$ cat config.mk
export PLATFORM = asap7
export DESIGN_NAME = ov5640_pwr_seq_flat
export DESIGN_NICKNAME = d
export VERILOG_FILES = /design/src/rtl/ov5640_pkg.sv /design/src/rtl/ov5640_pwr_seq_if.sv /design/src/rtl/ov5640_dly_cnt.sv /design/src/rtl/ov5640_pwr_seq.sv /design/src/flat_wrapper.sv
export SDC_FILE = /design/constraint.sdc
export NUM_CORES = 1
export LEC_CHECK = 0
export BUFFER_PORTS_ARGS = -buffer_cell BUFx4_ASAP7_75t_R
export CAP_MARGIN = 20
export CORE_MARGIN = 1.5
export CORE_UTILIZATION = 37
export CORNER = BC
export CTS_BUF_LIST = BUFx8_ASAP7_75t_R
export DETAILED_ROUTE_END_ITERATION = 7
export GPL_TIMING_DRIVEN = 0
export PLACE_DENSITY = 0.52
export SYNTH_ARGS = -nofsm -noshare
export SYNTH_HDL_FRONTEND = slang
export SYNTH_HIERARCHICAL = 1
export SYNTH_MINIMUM_KEEP_SIZE = 0
export SYNTH_SLANG_ARGS = --single-unit
$ cat constraint.sdc
# times in ps, capacitances in fF
create_clock -name sysclk -period 990 [get_ports sysclk]
set_clock_uncertainty 15 [all_clocks]
set_input_delay 99 -clock sysclk [delete_from_list [all_inputs] [get_ports sysclk]]
set_output_delay 99 -clock sysclk [all_outputs]
set_load 2 [all_outputs]
$ cat src/rtl/ov5640_pkg.sv
// Shared definitions for the OV5640 camera power path: runtime power
// controller state encoding, default 50 MHz timing constants (also used by
// the boot power-up sequencer) and small state-decode helpers.
package ov5640_pkg;

  // Runtime power controller states, 3-bit encoding.
  typedef enum logic [2:0] {
    ST_BOOT     = 3'd0,
    ST_ACTIVE   = 3'd1,
    ST_DRAIN    = 3'd2,
    ST_RST_HOLD = 3'd3,
    ST_PWDN_SET = 3'd4,
    ST_STANDBY  = 3'd5,
    ST_WAKE_PWR = 3'd6,
    ST_WAKE_SET = 3'd7
  } pwr_state_t;

  // Default timing at a 50 MHz system clock.
  localparam int DEF_CNT_W       = 21;
  localparam int DEF_RST_HOLD    = 50_000;     // 1 ms
  localparam int DEF_PWDN_SETTLE = 250_000;    // 5 ms
  localparam int DEF_WAKE_RST    = 100_000;    // 2 ms
  localparam int DEF_WAKE_SETTLE = 1_050_000;  // 21 ms

  // Registered output bundle of the power controller.
  typedef struct packed {
    logic pwdn;
    logic reset;
    logic ready;
    logic standby;
    logic busy;
  } pin_vec_t;

  // Pin/status levels owned by each state. BOOT returns the safe
  // power-down levels; the controller overrides the two sensor pins with
  // the boot sequencer's values while in BOOT.
  function automatic pin_vec_t state_pins(input pwr_state_t st);
    pin_vec_t p;
    p = '{pwdn: 1'b1, reset: 1'b0, ready: 1'b0, standby: 1'b0, busy: 1'b1};
    case (st)
      ST_BOOT:     p = '{pwdn: 1'b1, reset: 1'b0, ready: 1'b0, standby: 1'b0, busy: 1'b1};
      ST_ACTIVE:   p = '{pwdn: 1'b0, reset: 1'b1, ready: 1'b1, standby: 1'b0, busy: 1'b0};
      ST_DRAIN:    p = '{pwdn: 1'b0, reset: 1'b1, ready: 1'b0, standby: 1'b0, busy: 1'b1};
      ST_RST_HOLD: p = '{pwdn: 1'b0, reset: 1'b0, ready: 1'b0, standby: 1'b0, busy: 1'b1};
      ST_PWDN_SET: p = '{pwdn: 1'b1, reset: 1'b0, ready: 1'b0, standby: 1'b0, busy: 1'b1};
      ST_STANDBY:  p = '{pwdn: 1'b1, reset: 1'b0, ready: 1'b0, standby: 1'b1, busy: 1'b0};
      ST_WAKE_PWR: p = '{pwdn: 1'b0, reset: 1'b0, ready: 1'b0, standby: 1'b0, busy: 1'b1};
      ST_WAKE_SET: p = '{pwdn: 1'b0, reset: 1'b1, ready: 1'b0, standby: 1'b0, busy: 1'b1};
      default:     p = '{pwdn: 1'b1, reset: 1'b0, ready: 1'b0, standby: 1'b0, busy: 1'b1};
    endcase
    return p;
  endfunction

  // True for the states whose length is set by the delay counter.
  function automatic logic is_timed(input pwr_state_t st);
    return (st == ST_RST_HOLD) || (st == ST_PWDN_SET) ||
           (st == ST_WAKE_PWR) || (st == ST_WAKE_SET);
  endfunction

endpackage

$ cat src/rtl/ov5640_pwr_seq_if.sv
// Bundle between the camera system logic and the runtime power controller.
// master: system side (boot sequencer, request source, SCCB engine).
// slave:  the power controller driving the sensor pins and status.
interface ov5640_pwr_seq_if;

  logic pu_pwdn;
  logic pu_reset;
  logic pu_done;
  logic req_down;
  logic req_up;
  logic sccb_busy;
  logic coms_pwdn;
  logic coms_reset;
  logic cam_ready;
  logic standby;
  logic busy;

  modport master (
    output pu_pwdn, pu_reset, pu_done, req_down, req_up, sccb_busy,
    input  coms_pwdn, coms_reset, cam_ready, standby, busy
  );

  modport slave (
    input  pu_pwdn, pu_reset, pu_done, req_down, req_up, sccb_busy,
    output coms_pwdn, coms_reset, cam_ready, standby, busy
  );

endinterface

$ cat src/rtl/ov5640_dly_cnt.sv
// Generic state-length counter for timed sequencer states. The counter is
// cleared on state entry and counts while enabled; tc marks the cycle where
// cnt equals the terminal value (N-1), so a state that leaves on tc lasts
// exactly N cycles. The counter holds at the terminal value instead of
// wrapping.
module ov5640_dly_cnt #(
  parameter int CNT_W = 21
) (
  input  logic             sysclk,
  input  logic             rst_n,
  input  logic             clear,
  input  logic             enable,
  input  logic [CNT_W-1:0] term,
  output logic             tc
);

  logic [CNT_W-1:0] cnt;

  assign tc = enable && (cnt == term);

  // Count up while enabled, restart from zero on clear, hold at terminal.
  always_ff @(posedge sysclk or negedge rst_n) begin
    if (!rst_n) begin
      cnt <= '0;
    end else if (clear) begin
      cnt <= '0;
    end else if (enable && !tc) begin
      cnt <= cnt + 1'b1;
    end
  end

endmodule

$ cat src/rtl/ov5640_pwr_seq.sv
// Runtime power controller for the OV5640 PWDN/RESETB pins. Passes the boot
// sequencer's pins through until boot completes, then runs the shutdown
// sequence (drain SCCB, hold reset, assert pwdn, settle) into standby and
// the wake sequence back to active. All outputs are registered from the
// current state, so they follow a state change by one cycle. Every delay
// parameter must be at least 1 and below 2**CNT_W.
import ov5640_pkg::*;

module ov5640_pwr_seq #(
  parameter int RST_HOLD    = DEF_RST_HOLD,
  parameter int PWDN_SETTLE = DEF_PWDN_SETTLE,
  parameter int WAKE_RST    = DEF_WAKE_RST,
  parameter int WAKE_SETTLE = DEF_WAKE_SETTLE,
  parameter int CNT_W       = DEF_CNT_W
) (
  input logic            sysclk,
  input logic            rst_n,
  ov5640_pwr_seq_if.slave bus
);

  localparam logic [CNT_W-1:0] TERM_RST_HOLD    = CNT_W'(RST_HOLD - 1);
  localparam logic [CNT_W-1:0] TERM_PWDN_SETTLE = CNT_W'(PWDN_SETTLE - 1);
  localparam logic [CNT_W-1:0] TERM_WAKE_RST    = CNT_W'(WAKE_RST - 1);
  localparam logic [CNT_W-1:0] TERM_WAKE_SETTLE = CNT_W'(WAKE_SETTLE - 1);

  pwr_state_t       state;
  pwr_state_t       state_next;
  logic             cnt_clear;
  logic             cnt_en;
  logic [CNT_W-1:0] cnt_term;
  logic             cnt_tc;
  pin_vec_t         pins;
  pin_vec_t         pins_next;

  ov5640_dly_cnt #(
    .CNT_W (CNT_W)
  ) u_dly_cnt (
    .sysclk (sysclk),
    .rst_n  (rst_n),
    .clear  (cnt_clear),
    .enable (cnt_en),
    .term   (cnt_term),
    .tc     (cnt_tc)
  );

  // Select the length of the current timed state.
  always_comb begin
    cnt_en   = is_timed(state);
    cnt_term = '0;
    case (state)
      ST_RST_HOLD: cnt_term = TERM_RST_HOLD;
      ST_PWDN_SET: cnt_term = TERM_PWDN_SETTLE;
      ST_WAKE_PWR: cnt_term = TERM_WAKE_RST;
      ST_WAKE_SET: cnt_term = TERM_WAKE_SETTLE;
      default:     cnt_term = '0;
    endcase
  end

  // State register; BOOT is only ever re-entered through rst_n.
  always_ff @(posedge sysclk or negedge rst_n) begin
    if (!rst_n) begin
      state <= ST_BOOT;
    end else begin
      state <= state_next;
    end
  end

  // Next-state and next-output decode. Requests outside their own state are
  // simply dropped; pu_done only matters while in BOOT.
  always_comb begin
    state_next = state;
    case (state)
      ST_BOOT:     if (bus.pu_done)    state_next = ST_ACTIVE;
      ST_ACTIVE:   if (bus.req_down)   state_next = ST_DRAIN;
      ST_DRAIN:    if (!bus.sccb_busy) state_next = ST_RST_HOLD;
      ST_RST_HOLD: if (cnt_tc)         state_next = ST_PWDN_SET;
      ST_PWDN_SET: if (cnt_tc)         state_next = ST_STANDBY;
      ST_STANDBY:  if (bus.req_up)     state_next = ST_WAKE_PWR;
      ST_WAKE_PWR: if (cnt_tc)         state_next = ST_WAKE_SET;
      ST_WAKE_SET: if (cnt_tc)         state_next = ST_ACTIVE;
      default:                         state_next = ST_BOOT;
    endcase

    cnt_clear = (state_next != state);

    pins_next = state_pins(state);
    if (state == ST_BOOT) begin
      pins_next.pwdn  = bus.pu_pwdn;
      pins_next.reset = bus.pu_reset;
    end
  end

  // Output register; reset drops the sensor straight into power-down.
  always_ff @(posedge sysclk or negedge rst_n) begin
    if (!rst_n) begin
      pins <= state_pins(ST_BOOT);
    end else begin
      pins <= pins_next;
    end
  end

  assign bus.coms_pwdn  = pins.pwdn;
  assign bus.coms_reset = pins.reset;
  assign bus.cam_ready  = pins.ready;
  assign bus.standby    = pins.standby;
  assign bus.busy       = pins.busy;

endmodule

$ cat src/flat_wrapper.sv
// flat-port wrapper written by rule: the top's interface ports become plain ports
module ov5640_pwr_seq_flat 
#(
  parameter int RST_HOLD    = DEF_RST_HOLD,
  parameter int PWDN_SETTLE = DEF_PWDN_SETTLE,
  parameter int WAKE_RST    = DEF_WAKE_RST,
  parameter int WAKE_SETTLE = DEF_WAKE_SETTLE,
  parameter int CNT_W       = DEF_CNT_W
)
  (sysclk, rst_n, bus_pu_pwdn, bus_pu_reset, bus_pu_done, bus_req_down, bus_req_up, bus_sccb_busy, bus_coms_pwdn, bus_coms_reset, bus_cam_ready, bus_standby, bus_busy);
  ov5640_pwr_seq_if bus_i ();
  input logic sysclk;
  input logic rst_n;
  input wire logic [$bits(bus_i.pu_pwdn)-1:0] bus_pu_pwdn;
  input wire logic [$bits(bus_i.pu_reset)-1:0] bus_pu_reset;
  input wire logic [$bits(bus_i.pu_done)-1:0] bus_pu_done;
  input wire logic [$bits(bus_i.req_down)-1:0] bus_req_down;
  input wire logic [$bits(bus_i.req_up)-1:0] bus_req_up;
  input wire logic [$bits(bus_i.sccb_busy)-1:0] bus_sccb_busy;
  output wire logic [$bits(bus_i.coms_pwdn)-1:0] bus_coms_pwdn;
  output wire logic [$bits(bus_i.coms_reset)-1:0] bus_coms_reset;
  output wire logic [$bits(bus_i.cam_ready)-1:0] bus_cam_ready;
  output wire logic [$bits(bus_i.standby)-1:0] bus_standby;
  output wire logic [$bits(bus_i.busy)-1:0] bus_busy;
  assign bus_i.pu_pwdn = bus_pu_pwdn;
  assign bus_i.pu_reset = bus_pu_reset;
  assign bus_i.pu_done = bus_pu_done;
  assign bus_i.req_down = bus_req_down;
  assign bus_i.req_up = bus_req_up;
  assign bus_i.sccb_busy = bus_sccb_busy;
  assign bus_coms_pwdn = bus_i.coms_pwdn;
  assign bus_coms_reset = bus_i.coms_reset;
  assign bus_cam_ready = bus_i.cam_ready;
  assign bus_standby = bus_i.standby;
  assign bus_busy = bus_i.busy;
  ov5640_pwr_seq #(.RST_HOLD(RST_HOLD), .PWDN_SETTLE(PWDN_SETTLE), .WAKE_RST(WAKE_RST), .WAKE_SETTLE(WAKE_SETTLE), .CNT_W(CNT_W)) u_core (.sysclk(sysclk), .rst_n(rst_n), .bus(bus_i));
endmodule
Yosys cells after proc, flatten, opt, wreduce, memory -nomap -nowiden. Memory sizes are Yosys's and may differ from the RTL's. Cells that the tools add are included.

Bits in registers: 29. Input port bits: 8. Output and inout bits: 5. Word-level logic and storage cells: 39. Memories: 1. Bits in read-only memories: 40.

Add/sub/neg operators: 1. Equality and inequality tests: 9. Reduce and logical (&&, ||, !) cells: 8. Multiplexer cells: 13.

Memories: (name not given) (words 8, width 5, read ports 1, clocked after memory_dff 0, wr ports 0, line ov5640_pkg.sv:40) `case (st)`.

Operators by type and width (number): $pmux W21 S4 (1); $mux W21 (2); $mux W3 (8); $pmux W3 S8 (1); $add A21 B1 Y21 const B (1); $eq A21 B21 Y1 (1); $eq A3 B3 Y1 const B (4); $eq A3 B2 Y1 const B (2); $eq A3 B1 Y1 const B (1); $logic_not A3 Y1 (1); $logic_or A1 B1 Y1 (3); $ne A3 B3 Y1 (1); $logic_and A1 B1 Y1 (2); $mux W2 (1); $reduce_bool A2 Y1 (1); $logic_not A1 Y1 (1).

Longest topological paths before layout. Gate-level depths: netlist (run 1).

Depth in word-level cells: 9. Gate-level depth with buffers: 17. Depth with buffers taken out: 14.

By module. The synthesis (run 1) kept the hierarchy.

Modules (own cells, without submodules): ov5640_dly_cnt (sequential area each 7.961 µm², area an instance 24.844 µm², cells an instance 186, times used 1); ov5640_pwr_seq (sequential area each 3.033 µm², area an instance 8.296 µm², cells an instance 65, times used 1).

Least setup slack after synthesis (run 1). No wires, ideal clock.

Kind: register -> register. From: register u_core.state[2]. To: register u_core.u_dly_cnt.cnt[2]. Required time: 969.1 ps. Cell stages (with the launch flop): 17. Arrival time: 392.6 ps. Period minus slack after synthesis: 413.6 ps. Library setup time: 5.9 ps. Path slack: 576.4 ps. Buffers on the path: 4. Cell sequence: DFFASRHQNx1 > BUFx3 > INVx3 > AO21x1 > OR2x4 > AND4x1 > AND4x1 > AND4x2 > BUFx3 > AND2x2 > NOR2x1 > AOI211x1 > OR3x1 > BUFx2 > INVx1 > BUFx2 > OA211x2.

Longest elaborated chain between the ends: 9. Elaborated cells on any way between the ends: 28. Those cells by class: eq/ne: 9; mux: 11; reduce/logical: 8.

Ends and longest elaborated chain: from (decl) (line ov5640_pwr_seq.sv:26) `pwr_state_t state;`; from (signal assigned) (line ov5640_pwr_seq.sv:64) `state <= state_next;`; $eq A3 B2 Y1 / $eq A3 B3 Y1 (equally long branches) (line ov5640_pkg.sv:56) `return (st == ST_RST_HOLD) || (st == ST_PWDN_SET) ||`; $logic_or A1 B1 Y1 (2 in series) (line ov5640_pkg.sv:56); $logic_or A1 B1 Y1 (*) (line ov5640_pkg.sv:57) `(st == ST_WAKE_PWR) || (st == ST_WAKE_SET);`; net u_core.cnt_en (line ov5640_pwr_seq.sv:29) `logic cnt_en;`; $logic_and A1 B1 Y1 (*) (line ov5640_dly_cnt.sv:19) `assign tc = enable && (cnt == term);`; net u_core.cnt_tc (line ov5640_pwr_seq.sv:31) `logic cnt_tc;`; $mux W3 (on tied branches); $pmux W3 S8 (*) (line ov5640_pwr_seq.sv:72) `case (state)`; $ne A3 B3 Y1 (*) (line ov5640_pwr_seq.sv:84) `cnt_clear = (state_next != state);`; net u_core.cnt_clear (line ov5640_pwr_seq.sv:28) `logic cnt_clear;`; $mux W21 / $reduce_bool A2 Y1 (equally long branches); to (signal assigned) (line ov5640_dly_cnt.sv:28) `cnt <= cnt + 1'b1;`; to (decl) (line ov5640_dly_cnt.sv:17) `logic [CNT_W-1:0] cnt;`.

The timed path passes the listed nets; every way through them passes the cells marked *. A chain may end at the register's enable or synchronous reset.

Worst setup path in the final report (run 1). Ends and elaborated chain as after synthesis.

==> impl_summary.log, run 1 <==
INFO  metric n_antenna_cell = 0
INFO  metric hold-path-cell-count = 3
INFO  metric grt_residual_overflow = 0
INFO  metric vias_per_cell = 6.363
INFO  metric chipWidth = 12.46 µm
INFO  metric number_of_failing_hold_endpoints_at_the_final_stage = 0
INFO  metric ys.flop_type = DFFASRHQNx1_ASAP7_75t_R
INFO  metric cts_setup_buffers = 0
INFO  metric timing.reg2reg.setup_slack = 519 ps
INFO  metric drc_errors = 0
INFO  metric drive_gt1_share = 34.30%
INFO  metric critical_path.reg2reg.startpoint = u_core/state[2]
INFO  metric slew_headroom = 70.19%
INFO  metric place_inst = 369
INFO  metric worstPathMaxFanout = 16
INFO  metric critPathBufInv = 6
INFO  metric setup_total_negative_slack = 0 ps
INFO  metric p_r_area_growth_vs_syn = 18.57%
INFO  metric p_total = 83.91 µW
INFO  metric postRouteWirelength = 689 µm
INFO  metric ys_async_sr_fraction = 100.0%
INFO  metric firstDrtPassIters = 2
INFO  metric ff2ff_path_depth = 16
INFO  metric worstPathCellList = BUFx3, INVx3, AO21x1, OR2x4, AND4x1, AND4x1, AND4x2, BUFx3, AND2x2, NOR2x1, AOI211x1, OR3x1, BUFx2, INVx1, BUFx2, OA211x2
INFO  metric clock_power_share = 58.7%
INFO  metric die_area = 155.4 µm²
INFO  metric htree_depth = 2
INFO  metric fin_ws = 518.9 ps
INFO  metric total_switching_power = 20.10 µW
INFO  metric synth_seq_area_share = 33.17%
INFO  metric finalCriticalPeriod = 471.1 ps
INFO  metric count_of_endpoints_failing_setup_in_the_final_report = 0
INFO  metric grt_setup_unrepaired = false
INFO  metric regToRegEndpoint = u_core/u_dly_cnt/cnt[2]
INFO  metric ys_ff_latch = 29
INFO  metric setup.worst_path.end_class = register
INFO  metric worst-endpoint-arrival = 488 ps
INFO  metric numCtsBuffers = 5
INFO  metric layout_worst_path_cycle_share = 47.58%
INFO  metric clkSlewWorstSetupHoldPaths = 11 ps
INFO  metric largest_net_degree_at_the_start_of_global_routing = 30
INFO  metric hold_path.startpoint = u_core/u_dly_cnt/cnt[20]
INFO  metric worstMarginPinSlew = 95.39 ps
INFO  metric power.combinational.fraction = 5.8%
INFO  metric grt_pass1_wl = 1115 µm
INFO  metric leakage_power_of_the_design = 25.55 nW
INFO  metric worst_setup_path_start_kind = register
INFO  metric place_worst_setup_slack = 525.5 ps
INFO  metric via_count = 2,399
INFO  metric initialDrtViolationCount = 36
INFO  metric wirelength_m2 = 293 µm
INFO  metric m3WireLength = 345 µm
INFO  metric place.gp.congestion = 0.5360
INFO  metric io_pins = 13
INFO  metric placement.io_buffers = 12
INFO  metric power.ir.vdd_worst = 0.7524 mV
INFO  metric globalRouteTotalUtil = 5.704%
INFO  metric worst_path_dominant_cell_family = simple AND/OR/NAND/NOR gates
INFO  metric synth_warnings = 34
INFO  metric vias_in_the_first_global_route = 2,233
INFO  metric p_per_area = 2135 nW/µm²
INFO  metric hold-path-endpoint = u_core/u_dly_cnt/cnt[20]
INFO  metric power.share.sequential = 35.5%
INFO  metric wl_per_cell = 1.828 µm
INFO  metric cts_resized = 0
INFO  metric std_cell_rows = 34
INFO  metric p_int = 63.79 µW
INFO  metric setup.worst_path.class = reg -> reg
INFO  metric cts_tree = built
INFO  metric floorplan.die.height = 12.46 µm
INFO  metric ctsHoldBuffers = 0
INFO  metric timing.max_cap.violations = 0
INFO  metric floorplan.initialDensity = 38.20%
INFO  metric drt_antenna_net_count = 0
INFO  metric design.core.area = 86.75 µm²
INFO  metric clock-root-buffer = BUFx8_ASAP7_75t_R
INFO  metric power.switching_fraction = 23.95%
INFO  metric cpPeakStageDelay = 51 ps
INFO  metric clock-sinks = 29
INFO  metric cp_data_required_time = 1007 ps
INFO  metric outcome = finished clean
INFO  metric post-dp-hpwl = 513.8 µm
INFO  metric unique_masters_post_synth = 46
INFO  metric post_synthesis_cell_area = 33.14 µm²
INFO  metric max-clock-path-buffers = 2
INFO  metric max_freq = 2123 MHz
INFO  metric net_total_in_the_final_layout = 316
INFO  metric slew_viol_final = 0
INFO  metric finalNonFillerCells = 377
INFO  metric dr_wl_m4 = 37 µm
INFO  metric synth_cells = 251
INFO  metric synth.avg_cell_area = 0.1320 µm²
INFO  metric crit_path_top_delay_cell = AO21x1_ASAP7_75t_R
INFO  metric clock_latency = 35 ps
INFO  metric class_of_the_tightest_hold_or_removal_check = reg -> reg
-- synth_stat cells, types with 3 or more instances --
library cell,instances,area share (%)
AOI21x1_ASAP7_75t_R,6,2.1
OR3x1_ASAP7_75t_R,9,2.4
BUFx3_ASAP7_75t_R,5,1.3
BUFx6f_ASAP7_75t_R,3,1.3
NAND3x1_ASAP7_75t_R,3,1.5
DFFASRHQNx1_ASAP7_75t_R,29,33
NAND2x1_ASAP7_75t_R,13,3.4
AO21x1_ASAP7_75t_R,17,4.5
AND3x1_ASAP7_75t_R,17,4.5
NOR2x1_ASAP7_75t_R,13,3.4
OA211x2_ASAP7_75t_R,10,3.5
AND2x2_ASAP7_75t_R,11,2.9
OR5x1_ASAP7_75t_R,4,1.4
INVx1_ASAP7_75t_R,24,3.2
XOR2x2_ASAP7_75t_R,13,6.3
XNOR2x2_ASAP7_75t_R,3,1.5
OA21x2_ASAP7_75t_R,8,2.5
AND4x1_ASAP7_75t_R,9,2.8
OR3x4_ASAP7_75t_R,3,1.2
INVx2_ASAP7_75t_R,3,0.53
OAI21x1_ASAP7_75t_R,7,2.5
OR2x2_ASAP7_75t_R,10,2.6
-- metal layers --
layer | GRT usage [%] | vias to the layer above | part of all wire, %
M1 | - | 933 | -
M2 | 13.32 | 1359 | 43
M3 | 11.76 | 95 | 50
M4 | 1.120 | 12 | 5.4
M5 | 1.394 | 0 | 1.9
M6 | 0 | 0 | 0
M7 | 0 | - | 0
-- layout make-up --
| class | instances | area, µm² |
|---|---|---|
| Multi-Input combinational cell | 179 | 19.32 |
| Tie cell | 41 | 1.793 |
| Clock buffer | 7 | 1.225 |
| Tap cell | 68 | 1.983 |
| Fill cell | 458 | 47.46 |
| Timing Repair Buffer | 12 | 1.225 |
| Sequential cell | 29 | 10.99 |
| Clock inverter | 1 | 0.05832 |
| Buffer | 12 | 1.400 |
| Inverter | 28 | 1.298 |
-- power by group through the flow --
stage | Combinational, mW | Sequential [mW] | Clock (mW)
after floorplan | 0.00278 | 0.0305 | 0
after global placement | 0.00484 | 0.0305 | 0
after detailed placement | 0.00484 | 0.0305 | 0
after CTS | 0.00484 | 0.0298 | 0.0499
after global routing | 0.00522 | 0.0298 | 0.0514
final | 0.00487 | 0.0298 | 0.0492
-- tightest hold or removal path, stage by stage, from the launching register on --
cell                     delay, ps
DFFASRHQNx1_ASAP7_75t_R         42
INVx1_ASAP7_75t_R               10
OAI21x1_ASAP7_75t_R              7
AOI21x1_ASAP7_75t_R              7
-- flip-flops by register name, indices dropped and copies added, names as in the netlist --
name	cells
u_core/bus.coms_pwdn	1
u_core/state	3
u_core/bus.cam_ready	1
u_core/u_dly_cnt/cnt	21
u_core/bus.busy	1
u_core/bus.coms_reset	1
u_core/bus.standby	1
-- kinds of logic after synthesis --
logic type,after synthesis,synth area share (%)
buf+inv,40,8.139
compound gates,56,18.57
other cells,3,0.3960
flops,29,33.17
xor+xnor,17,8.271
simple gates,106,31.46
-- through the flow --
stage          hold slack (ps)  area, µm²  util [%]
3_3_place_gp             37.44      38.01     43.82
3_5_place_dp             37.88      38.01     43.82
5_1_grt                  42.20      39.29     45.29
2_1_floorplan            33.16      34.80         -
6_report                 38.97      39.29     45.29
4_1_cts                  38.69      39.29     45.29
-- how the worst max path moves through the flow --
stage | endpoint | from | slack, ps | depth (start not counted)
final | u_core/u_dly_cnt/cnt[2] | u_core/state[2] | 519 | 16
after global routing | u_core/u_dly_cnt/cnt[2] | u_core/state[2] | 505 | 16
after CTS | u_core/u_dly_cnt/cnt[2] | u_core/state[2] | 523 | 16
after detailed placement | u_core/u_dly_cnt/cnt[6] | u_core/state[2] | 525 | 16
after global placement | u_core/u_dly_cnt/cnt[2] | u_core/state[2] | 521 | 16
after floorplan | u_core/u_dly_cnt/cnt[2] | u_core/state[2] | 576 | 16
-- cells in the final DEF (no fill, tap or decap), types with 3 or more instances in the layout --
cell | Yosys | final
AOI21x1_ASAP7_75t_R | 6 | 6
AND2x2_ASAP7_75t_R | 11 | 11
INVx2_ASAP7_75t_R | 3 | 4
BUFx3_ASAP7_75t_R | 5 | 5
OR2x2_ASAP7_75t_R | 10 | 10
XNOR2x2_ASAP7_75t_R | 3 | 3
OR5x1_ASAP7_75t_R | 4 | 4
AO21x1_ASAP7_75t_R | 17 | 17
NAND3x1_ASAP7_75t_R | 3 | 3
AND4x1_ASAP7_75t_R | 9 | 9
DFFASRHQNx1_ASAP7_75t_R | 29 | 29
TIELOx1_ASAP7_75t_R | 1 | 12
INVx1_ASAP7_75t_R | 24 | 24
XOR2x2_ASAP7_75t_R | 13 | 13
OA211x2_ASAP7_75t_R | 10 | 10
AND3x1_ASAP7_75t_R | 17 | 17
OR3x1_ASAP7_75t_R | 9 | 9
OR3x4_ASAP7_75t_R | 3 | 3
TIEHIx1_ASAP7_75t_R | 2 | 29
OA21x2_ASAP7_75t_R | 8 | 8
NOR2x1_ASAP7_75t_R | 13 | 13
BUFx4_ASAP7_75t_R | 0 | 12
NAND2x1_ASAP7_75t_R | 13 | 13
BUFx6f_ASAP7_75t_R | 3 | 3
BUFx8_ASAP7_75t_R | 0 | 7
OAI21x1_ASAP7_75t_R | 7 | 7
Power figures use the tool's default switching activity.
==> run 2, diff against run 1 <==
==> constraint.sdc (replaced) <==
# times in ps, capacitances in fF
create_clock -name sysclk -period 440 [get_ports sysclk]
set_clock_uncertainty 15 [all_clocks]
set_input_delay 44 -clock sysclk [delete_from_list [all_inputs] [get_ports sysclk]]
set_output_delay 44 -clock sysclk [all_outputs]
set_load 2 [all_outputs]
==> impl_summary.log, run 2 (synthesis gave the netlist of run 1 again) <==
INFO  metric place.gp.congestion = 0.5360
INFO  metric wl_per_cell = 1.817 µm
INFO  metric layout.filler_cells = 456
INFO  metric globalRouteTotalUtil = 5.704%
INFO  metric outcome = finished clean
INFO  metric chipWidth = 12.46 µm
INFO  metric cp_data_required_time = 457 ps
INFO  metric timing.max_cap.violations = 0
INFO  metric cp-startpoint = u_core/state[2]
INFO  metric slew_headroom = 82.26%
INFO  metric worst-endpoint-arrival = 444 ps
INFO  metric worstMarginPinSlew = 56.77 ps
INFO  metric clkSlewWorstSetupHoldPaths = 11 ps
INFO  metric vias_per_cell = 6.263
INFO  metric setup.worst_path.class = reg -> reg
INFO  metric number_of_flip_flops_under_the_largest_register_name = 21
INFO  metric max_freq = 2341 MHz
INFO  metric clock_latency = 36 ps
INFO  metric numCtsBuffers = 5
INFO  metric worstSetupEndpoint = u_core/u_dly_cnt/cnt[2]
INFO  metric layout_worst_path_cycle_share = 97.10%
INFO  metric class_of_the_tightest_hold_or_removal_check = in -> async
INFO  metric largest_net_degree_at_the_start_of_global_routing = 30
INFO  metric worst_setup_path_start_kind = register
INFO  metric grt_pass1_wl = 1115 µm
INFO  metric finalNonFillerCells = 377
INFO  metric firstDrtPassIters = 4
INFO  metric grt_setup_unrepaired = false
INFO  metric ff2ff_path_depth = 17
INFO  metric flip_flop_and_latch_area = 10.99 µm²
INFO  metric htree_depth = 2
INFO  metric p_per_area = 4789 nW/µm²
INFO  metric power.ir.vdd_worst = 1.690 mV
INFO  metric clock-sinks = 29
INFO  metric max-clock-path-buffers = 2
INFO  metric design.core.area = 86.75 µm²
INFO  metric multiInputGateArea = 19.33 µm²
INFO  metric regToRegEndpoint = u_core/u_dly_cnt/cnt[2]
INFO  metric largest-register = u_core/u_dly_cnt/cnt
INFO  metric io_pins = 13
INFO  metric drive_gt1_share = 34.95%
INFO  metric largestRegisters = u_core/u_dly_cnt/cnt (21), u_core/state (3)
INFO  metric postRouteWirelength = 685 µm
INFO  metric net_total_in_the_final_layout = 316
INFO  metric drt_antenna_net_count = 0
INFO  metric std_cell_rows = 34
INFO  metric p_total = 188.9 µW
INFO  metric cts_resized = 3
INFO  metric placement.io_buffers = 12
INFO  metric grt_residual_overflow = 0
INFO  metric critical_path.reg2reg.startpoint = u_core/state[2]
INFO  metric worstPathMaxFanout = 10
INFO  metric timing.reg2reg.setup_slack = 13 ps
INFO  metric cts_tree = built
INFO  metric setup.worst_path.end_class = register
INFO  metric finalCriticalPeriod = 427.2 ps
INFO  metric fin_ws = 12.76 ps
INFO  metric initialDrtViolationCount = 34
INFO  metric place_inst = 369
INFO  metric count_of_endpoints_failing_setup_in_the_final_report = 0
INFO  metric n_antenna_cell = 0
INFO  metric via_count = 2,361
INFO  metric place_worst_setup_slack = -24.54 ps
INFO  metric number_of_failing_hold_endpoints_at_the_final_stage = 0
INFO  metric slew_viol_final = 0
INFO  metric finish.utilization = 45.48%
INFO  metric post-dp-hpwl = 513.8 µm
INFO  metric leakage_power_of_the_design = 25.90 nW
INFO  metric most-common-layout-cells = 29 x DFFASRHQNx1_ASAP7_75t_R, 29 x TIEHIx1_ASAP7_75t_R, 23 x INVx1_ASAP7_75t_R
INFO  metric p_r_area_growth_vs_syn = 19.05%
INFO  metric vias_in_the_first_global_route = 2,233
INFO  metric die_area = 155.4 µm²
INFO  metric floorplan.initialDensity = 38.20%
INFO  metric cts_setup_buffers = 0
INFO  metric floorplan.die.height = 12.46 µm
INFO  metric ctsHoldBuffers = 0
INFO  metric clock-root-buffer = BUFx8_ASAP7_75t_R
INFO  metric drc_errors = 0
INFO  metric setup_total_negative_slack = 0 ps
## run 2: cell count changes in the layout (fill, tap and decap cells not counted)
cell / previous run / this run
BUFx4f_ASAP7_75t_R: 1 / 4
BUFx2_ASAP7_75t_R: 2 / 0
AO21x1_ASAP7_75t_R: 17 / 16
AO21x2_ASAP7_75t_R: 0 / 1
BUFx3_ASAP7_75t_R: 5 / 4
INVx1_ASAP7_75t_R: 24 / 23
INVx3_ASAP7_75t_R: 1 / 2
## run 2: through the flow
| step | hold slack [ps] | instance area [µm²] |
|---|---|---|
| final | 2.128 | 39.45 |
| after floorplan | 3.208 | 34.80 |
| after CTS | 3.040 | 39.34 |
| after global routing | 2.499 | 39.45 |
| after global placement | 37.44 | 38.01 |
| after detailed placement | 37.88 | 38.01 |
## run 2: routing by layer
layer	track usage (%)	wire, µm	share of wire [%]	vias up
M1	-	-	-	934
M2	13.32	298	44	1330
M3	11.76	339	49	85
M4	1.120	33	4.8	12
M5	1.394	13	1.9	0
M6	0	0	0	0
M7	0	0	0	-
## run 2: final cells by class
cell class	instances	area share, %
inverters	28	3.363
repair buffers	12	3.104
clock buffers	7	3.104
clock inverters	1	0.1478
flip-flops and latches	29	27.86
multi-input cells	179	49.00
well taps	68	5.026
tie cells	41	4.545
plain buffers	12	3.843
## run 2: worst min-delay path by stage
stage                     cells after the start                       end  slack [ps]                      from
after detailed placement                      3  u_core/u_dly_cnt/cnt[20]          38  u_core/u_dly_cnt/cnt[20]
final                                         1   u_core/u_dly_cnt/cnt[4]           2                     rst_n
after CTS                                     1   u_core/u_dly_cnt/cnt[4]           3                     rst_n
after global placement                        3  u_core/u_dly_cnt/cnt[20]          37  u_core/u_dly_cnt/cnt[20]
after global routing                          1   u_core/u_dly_cnt/cnt[4]           2                     rst_n
after floorplan                               0           u_core/bus.busy           3                     rst_n
## run 2: critical path: stages, from the launching register on
cell and delay [ps]:
DFFASRHQNx1_ASAP7_75t_R 45, BUFx4f_ASAP7_75t_R 23, INVx3_ASAP7_75t_R 14, AND2x2_ASAP7_75t_R 22
OA21x2_ASAP7_75t_R 22, XOR2x2_ASAP7_75t_R 25, OA211x2_ASAP7_75t_R 20, AND5x1_ASAP7_75t_R 30
AND4x2_ASAP7_75t_R 33, BUFx4f_ASAP7_75t_R 23, AND2x2_ASAP7_75t_R 23, NOR2x1_ASAP7_75t_R 13
AOI211x1_ASAP7_75t_R 12, OR3x1_ASAP7_75t_R 13, BUFx3_ASAP7_75t_R 19, INVx3_ASAP7_75t_R 12
BUFx4f_ASAP7_75t_R 20, OA211x2_ASAP7_75t_R 30
## run 2: power breakdown
part / internal, mW / leakage [nW] / switching (mW)
combinational: 0.00417 / 21.5 / 0.00672
clock: 0.0722 / 1.10 / 0.0387
sequential: 0.0671 / 3.27 / 0
total: 0.144 / 25.9 / 0.0454
==> run 3, diff against run 2 <==
--- a/config.mk
+++ b/config.mk
@@ -8,12 +8,12 @@
 export BUFFER_PORTS_ARGS = -buffer_cell BUFx4_ASAP7_75t_R
 export CAP_MARGIN = 20
 export CORE_MARGIN = 1.5
-export CORE_UTILIZATION = 37
+export CORE_UTILIZATION = 41
 export CORNER = BC
 export CTS_BUF_LIST = BUFx8_ASAP7_75t_R
 export DETAILED_ROUTE_END_ITERATION = 7
 export GPL_TIMING_DRIVEN = 0
-export PLACE_DENSITY = 0.52
+export PLACE_DENSITY = 0.56
 export SYNTH_ARGS = -nofsm -noshare
 export SYNTH_HDL_FRONTEND = slang
 export SYNTH_HIERARCHICAL = 1
==> impl_summary.log, run 3 (synthesis gave the netlist of run 1 again) <==
INFO  metric outcome = finished clean
INFO  metric largest_net_degree_at_the_start_of_global_routing = 30
INFO  metric dr_wl_m4 = 38 µm
INFO  metric via_count = 2,414
INFO  metric vias_in_the_first_global_route = 2,169
INFO  metric design.core.area = 77.45 µm²
INFO  metric number_of_flip_flops_under_the_largest_register_name = 21
INFO  metric final_design_area_excluding_fillers = 39.12 µm²
INFO  metric largest-register = u_core/u_dly_cnt/cnt
INFO  metric number_of_failing_hold_endpoints_at_the_final_stage = 0
INFO  metric numCtsBuffers = 5
INFO  metric critPathBufInv = 5
INFO  metric finalCriticalPeriod = 424.0 ps
INFO  metric place_worst_setup_slack = -26.14 ps
INFO  metric cts_tree = built
INFO  metric largestRegisters = u_core/u_dly_cnt/cnt (21), u_core/state (3)
INFO  metric die_area = 143.8 µm²
INFO  metric std_cell_rows = 32
INFO  metric chipWidth = 11.99 µm
INFO  metric fin_ws = 16.05 ps
INFO  metric wirelength_m2 = 293 µm
INFO  metric most-common-layout-cells = 29 x DFFASRHQNx1_ASAP7_75t_R, 29 x TIEHIx1_ASAP7_75t_R, 23 x INVx1_ASAP7_75t_R
INFO  metric worstPathCellList = BUFx3, INVx3, AND2x2, OA21x2, XOR2x2, OA211x2, AND5x1, AND4x2, BUFx4f, AND2x2, NOR2x1, AOI211x1, OR3x1, BUFx2, INVx4, OA211x2
INFO  metric vias_per_cell = 6.489
INFO  metric clock-sinks = 29
INFO  metric post-dp-hpwl = 518.8 µm
INFO  metric initialDrtViolationCount = 70
INFO  metric place.gp.congestion = 0.5442
INFO  metric layout_worst_path_cycle_share = 96.35%
INFO  metric power.ir.vdd_worst = 1.595 mV
INFO  metric crit_path_top_delay_cell = DFFASRHQNx1_ASAP7_75t_R
INFO  metric clkSlewWorstSetupHoldPaths = 12 ps
INFO  metric htree_depth = 2
INFO  metric drive_gt1_share = 34.74%
INFO  metric post_dp_cell_area = 37.89 µm²
INFO  metric n_antenna_cell = 0
INFO  metric cpPeakStageDelay = 44 ps
INFO  metric slew_viol_final = 0
INFO  metric grt_pass1_wl = 1097 µm
INFO  metric worst_path_dominant_cell_family = simple AND/OR/NAND/NOR gates
INFO  metric net_total_in_the_final_layout = 315
INFO  metric cts_setup_buffers = 0
INFO  metric worstPathMaxFanout = 17
INFO  metric flip_flop_and_latch_area = 10.99 µm²
INFO  metric placement.io_buffers = 12
INFO  metric grt_residual_overflow = 0
INFO  metric globalRouteTotalUtil = 5.804%
INFO  metric layout.filler_cells = 436
INFO  metric io_pins = 13
INFO  metric leakage_power_of_the_design = 25.60 nW
INFO  metric wl_per_cell = 1.844 µm
INFO  metric setup.worst_path.end_class = register
INFO  metric worst-endpoint-arrival = 441 ps
INFO  metric multiInputGateArea = 19.33 µm²
INFO  metric worst_setup_path_start_kind = register
INFO  metric postRouteWirelength = 686 µm
INFO  metric worstMarginPinSlew = 55.92 ps
INFO  metric timing.max_cap.violations = 0
INFO  metric firstDrtPassIters = 2
INFO  metric m3WireLength = 341 µm
INFO  metric floorplan.die.height = 11.99 µm
INFO  metric grt_setup_unrepaired = false
INFO  metric class_of_the_tightest_hold_or_removal_check = in -> async
INFO  metric slew_headroom = 82.53%
INFO  metric p_r_area_growth_vs_syn = 18.04%
INFO  metric clock-root-buffer = BUFx8_ASAP7_75t_R
INFO  metric cp_data_required_time = 457 ps
INFO  metric p_total = 182.3 µW
INFO  metric floorplan.initialDensity = 42.79%
INFO  metric drt_antenna_net_count = 0
INFO  metric drc_errors = 0
INFO  metric setup.worst_path.class = reg -> reg
INFO  metric max_freq = 2359 MHz
INFO  metric count_of_endpoints_failing_setup_in_the_final_report = 0
INFO  metric clock_latency = 36 ps
INFO  metric p_per_area = 4659 nW/µm²
INFO  metric max-clock-path-buffers = 2
## run 3: through the flow
step / std cells / TNS [ps] / hold slack [ps] / util [%]
after CTS: 372 / 0 / 2.570 / 50.47
final: 372 / 0 / 2.195 / 50.51
after floorplan: 289 / 0 / 3.208 / -
after global placement: 365 / -124.0 / 37.07 / 48.93
after detailed placement: 365 / -109.1 / 37.25 / 48.93
after global routing: 372 / 0 / 2.397 / 50.51
## run 3: final cells by class
| class | instances | area share [%] |
|---|---|---|
| repair buffers | 12 | 3.131 |
| clock buffers | 6 | 2.684 |
| flip-flops and latches | 29 | 28.10 |
| multi-input cells | 179 | 49.42 |
| plain buffers | 11 | 3.466 |
| tie cells | 41 | 4.584 |
| clock inverters | 2 | 0.4100 |
| inverters | 28 | 3.429 |
| well taps | 64 | 4.771 |
## run 3: metal layers
| layer | track usage, % | share of wire, % | up-vias |
|---|---|---|---|
| M7 | 0 | 0 | - |
| M6 | 0 | 0 | 0 |
| M5 | 1.334 | 1.9 | 0 |
| M4 | 1.243 | 5.5 | 13 |
| M3 | 11.43 | 50 | 92 |
| M2 | 14.10 | 43 | 1377 |
| M1 | - | - | 932 |
## run 3: timing repair
action,in CTS,in global routing
resized for setup,3,2
endpoints found under the setup margin,10,9
hold buffers,0,0
## run 3: worst paths after layout
path	startpoint	end	slack, ps	cells past startpoint
hold / removal	rst_n	u_core/u_dly_cnt/cnt[5]	2	1
max in group asynchronous	rst_n	u_core/bus.busy	376	1
min in group sysclk	bus_pu_pwdn	u_core/bus.coms_pwdn	23	3
hold reg to reg	u_core/u_dly_cnt/cnt[20]	u_core/u_dly_cnt/cnt[20]	38	3
setup / recovery	u_core/state[2]	u_core/u_dly_cnt/cnt[2]	16	16
setup reg to reg	u_core/state[2]	u_core/u_dly_cnt/cnt[2]	16	16
## run 3: report_power, final
part | switching, mW | total [mW] | leakage, nW | internal (mW)
clock | 0.0404 | 0.104 | 1.03 | 0.0639
combinational | 0.00673 | 0.0109 | 21.3 | 0.00417
sequential | 0 | 0.0671 | 3.27 | 0.0670
total | 0.0471 | 0.182 | 25.6 | 0.135
## run 3: worst reg2reg max path, delay by kind of cell (launching register included)
family	cells	stage delay [ps]
buffers and inverters	5	111
xor gates and xnor gates	1	25
and+or+nand+nor	6	136
AOI/OAI and AO/OA	4	89
DFF	1	44
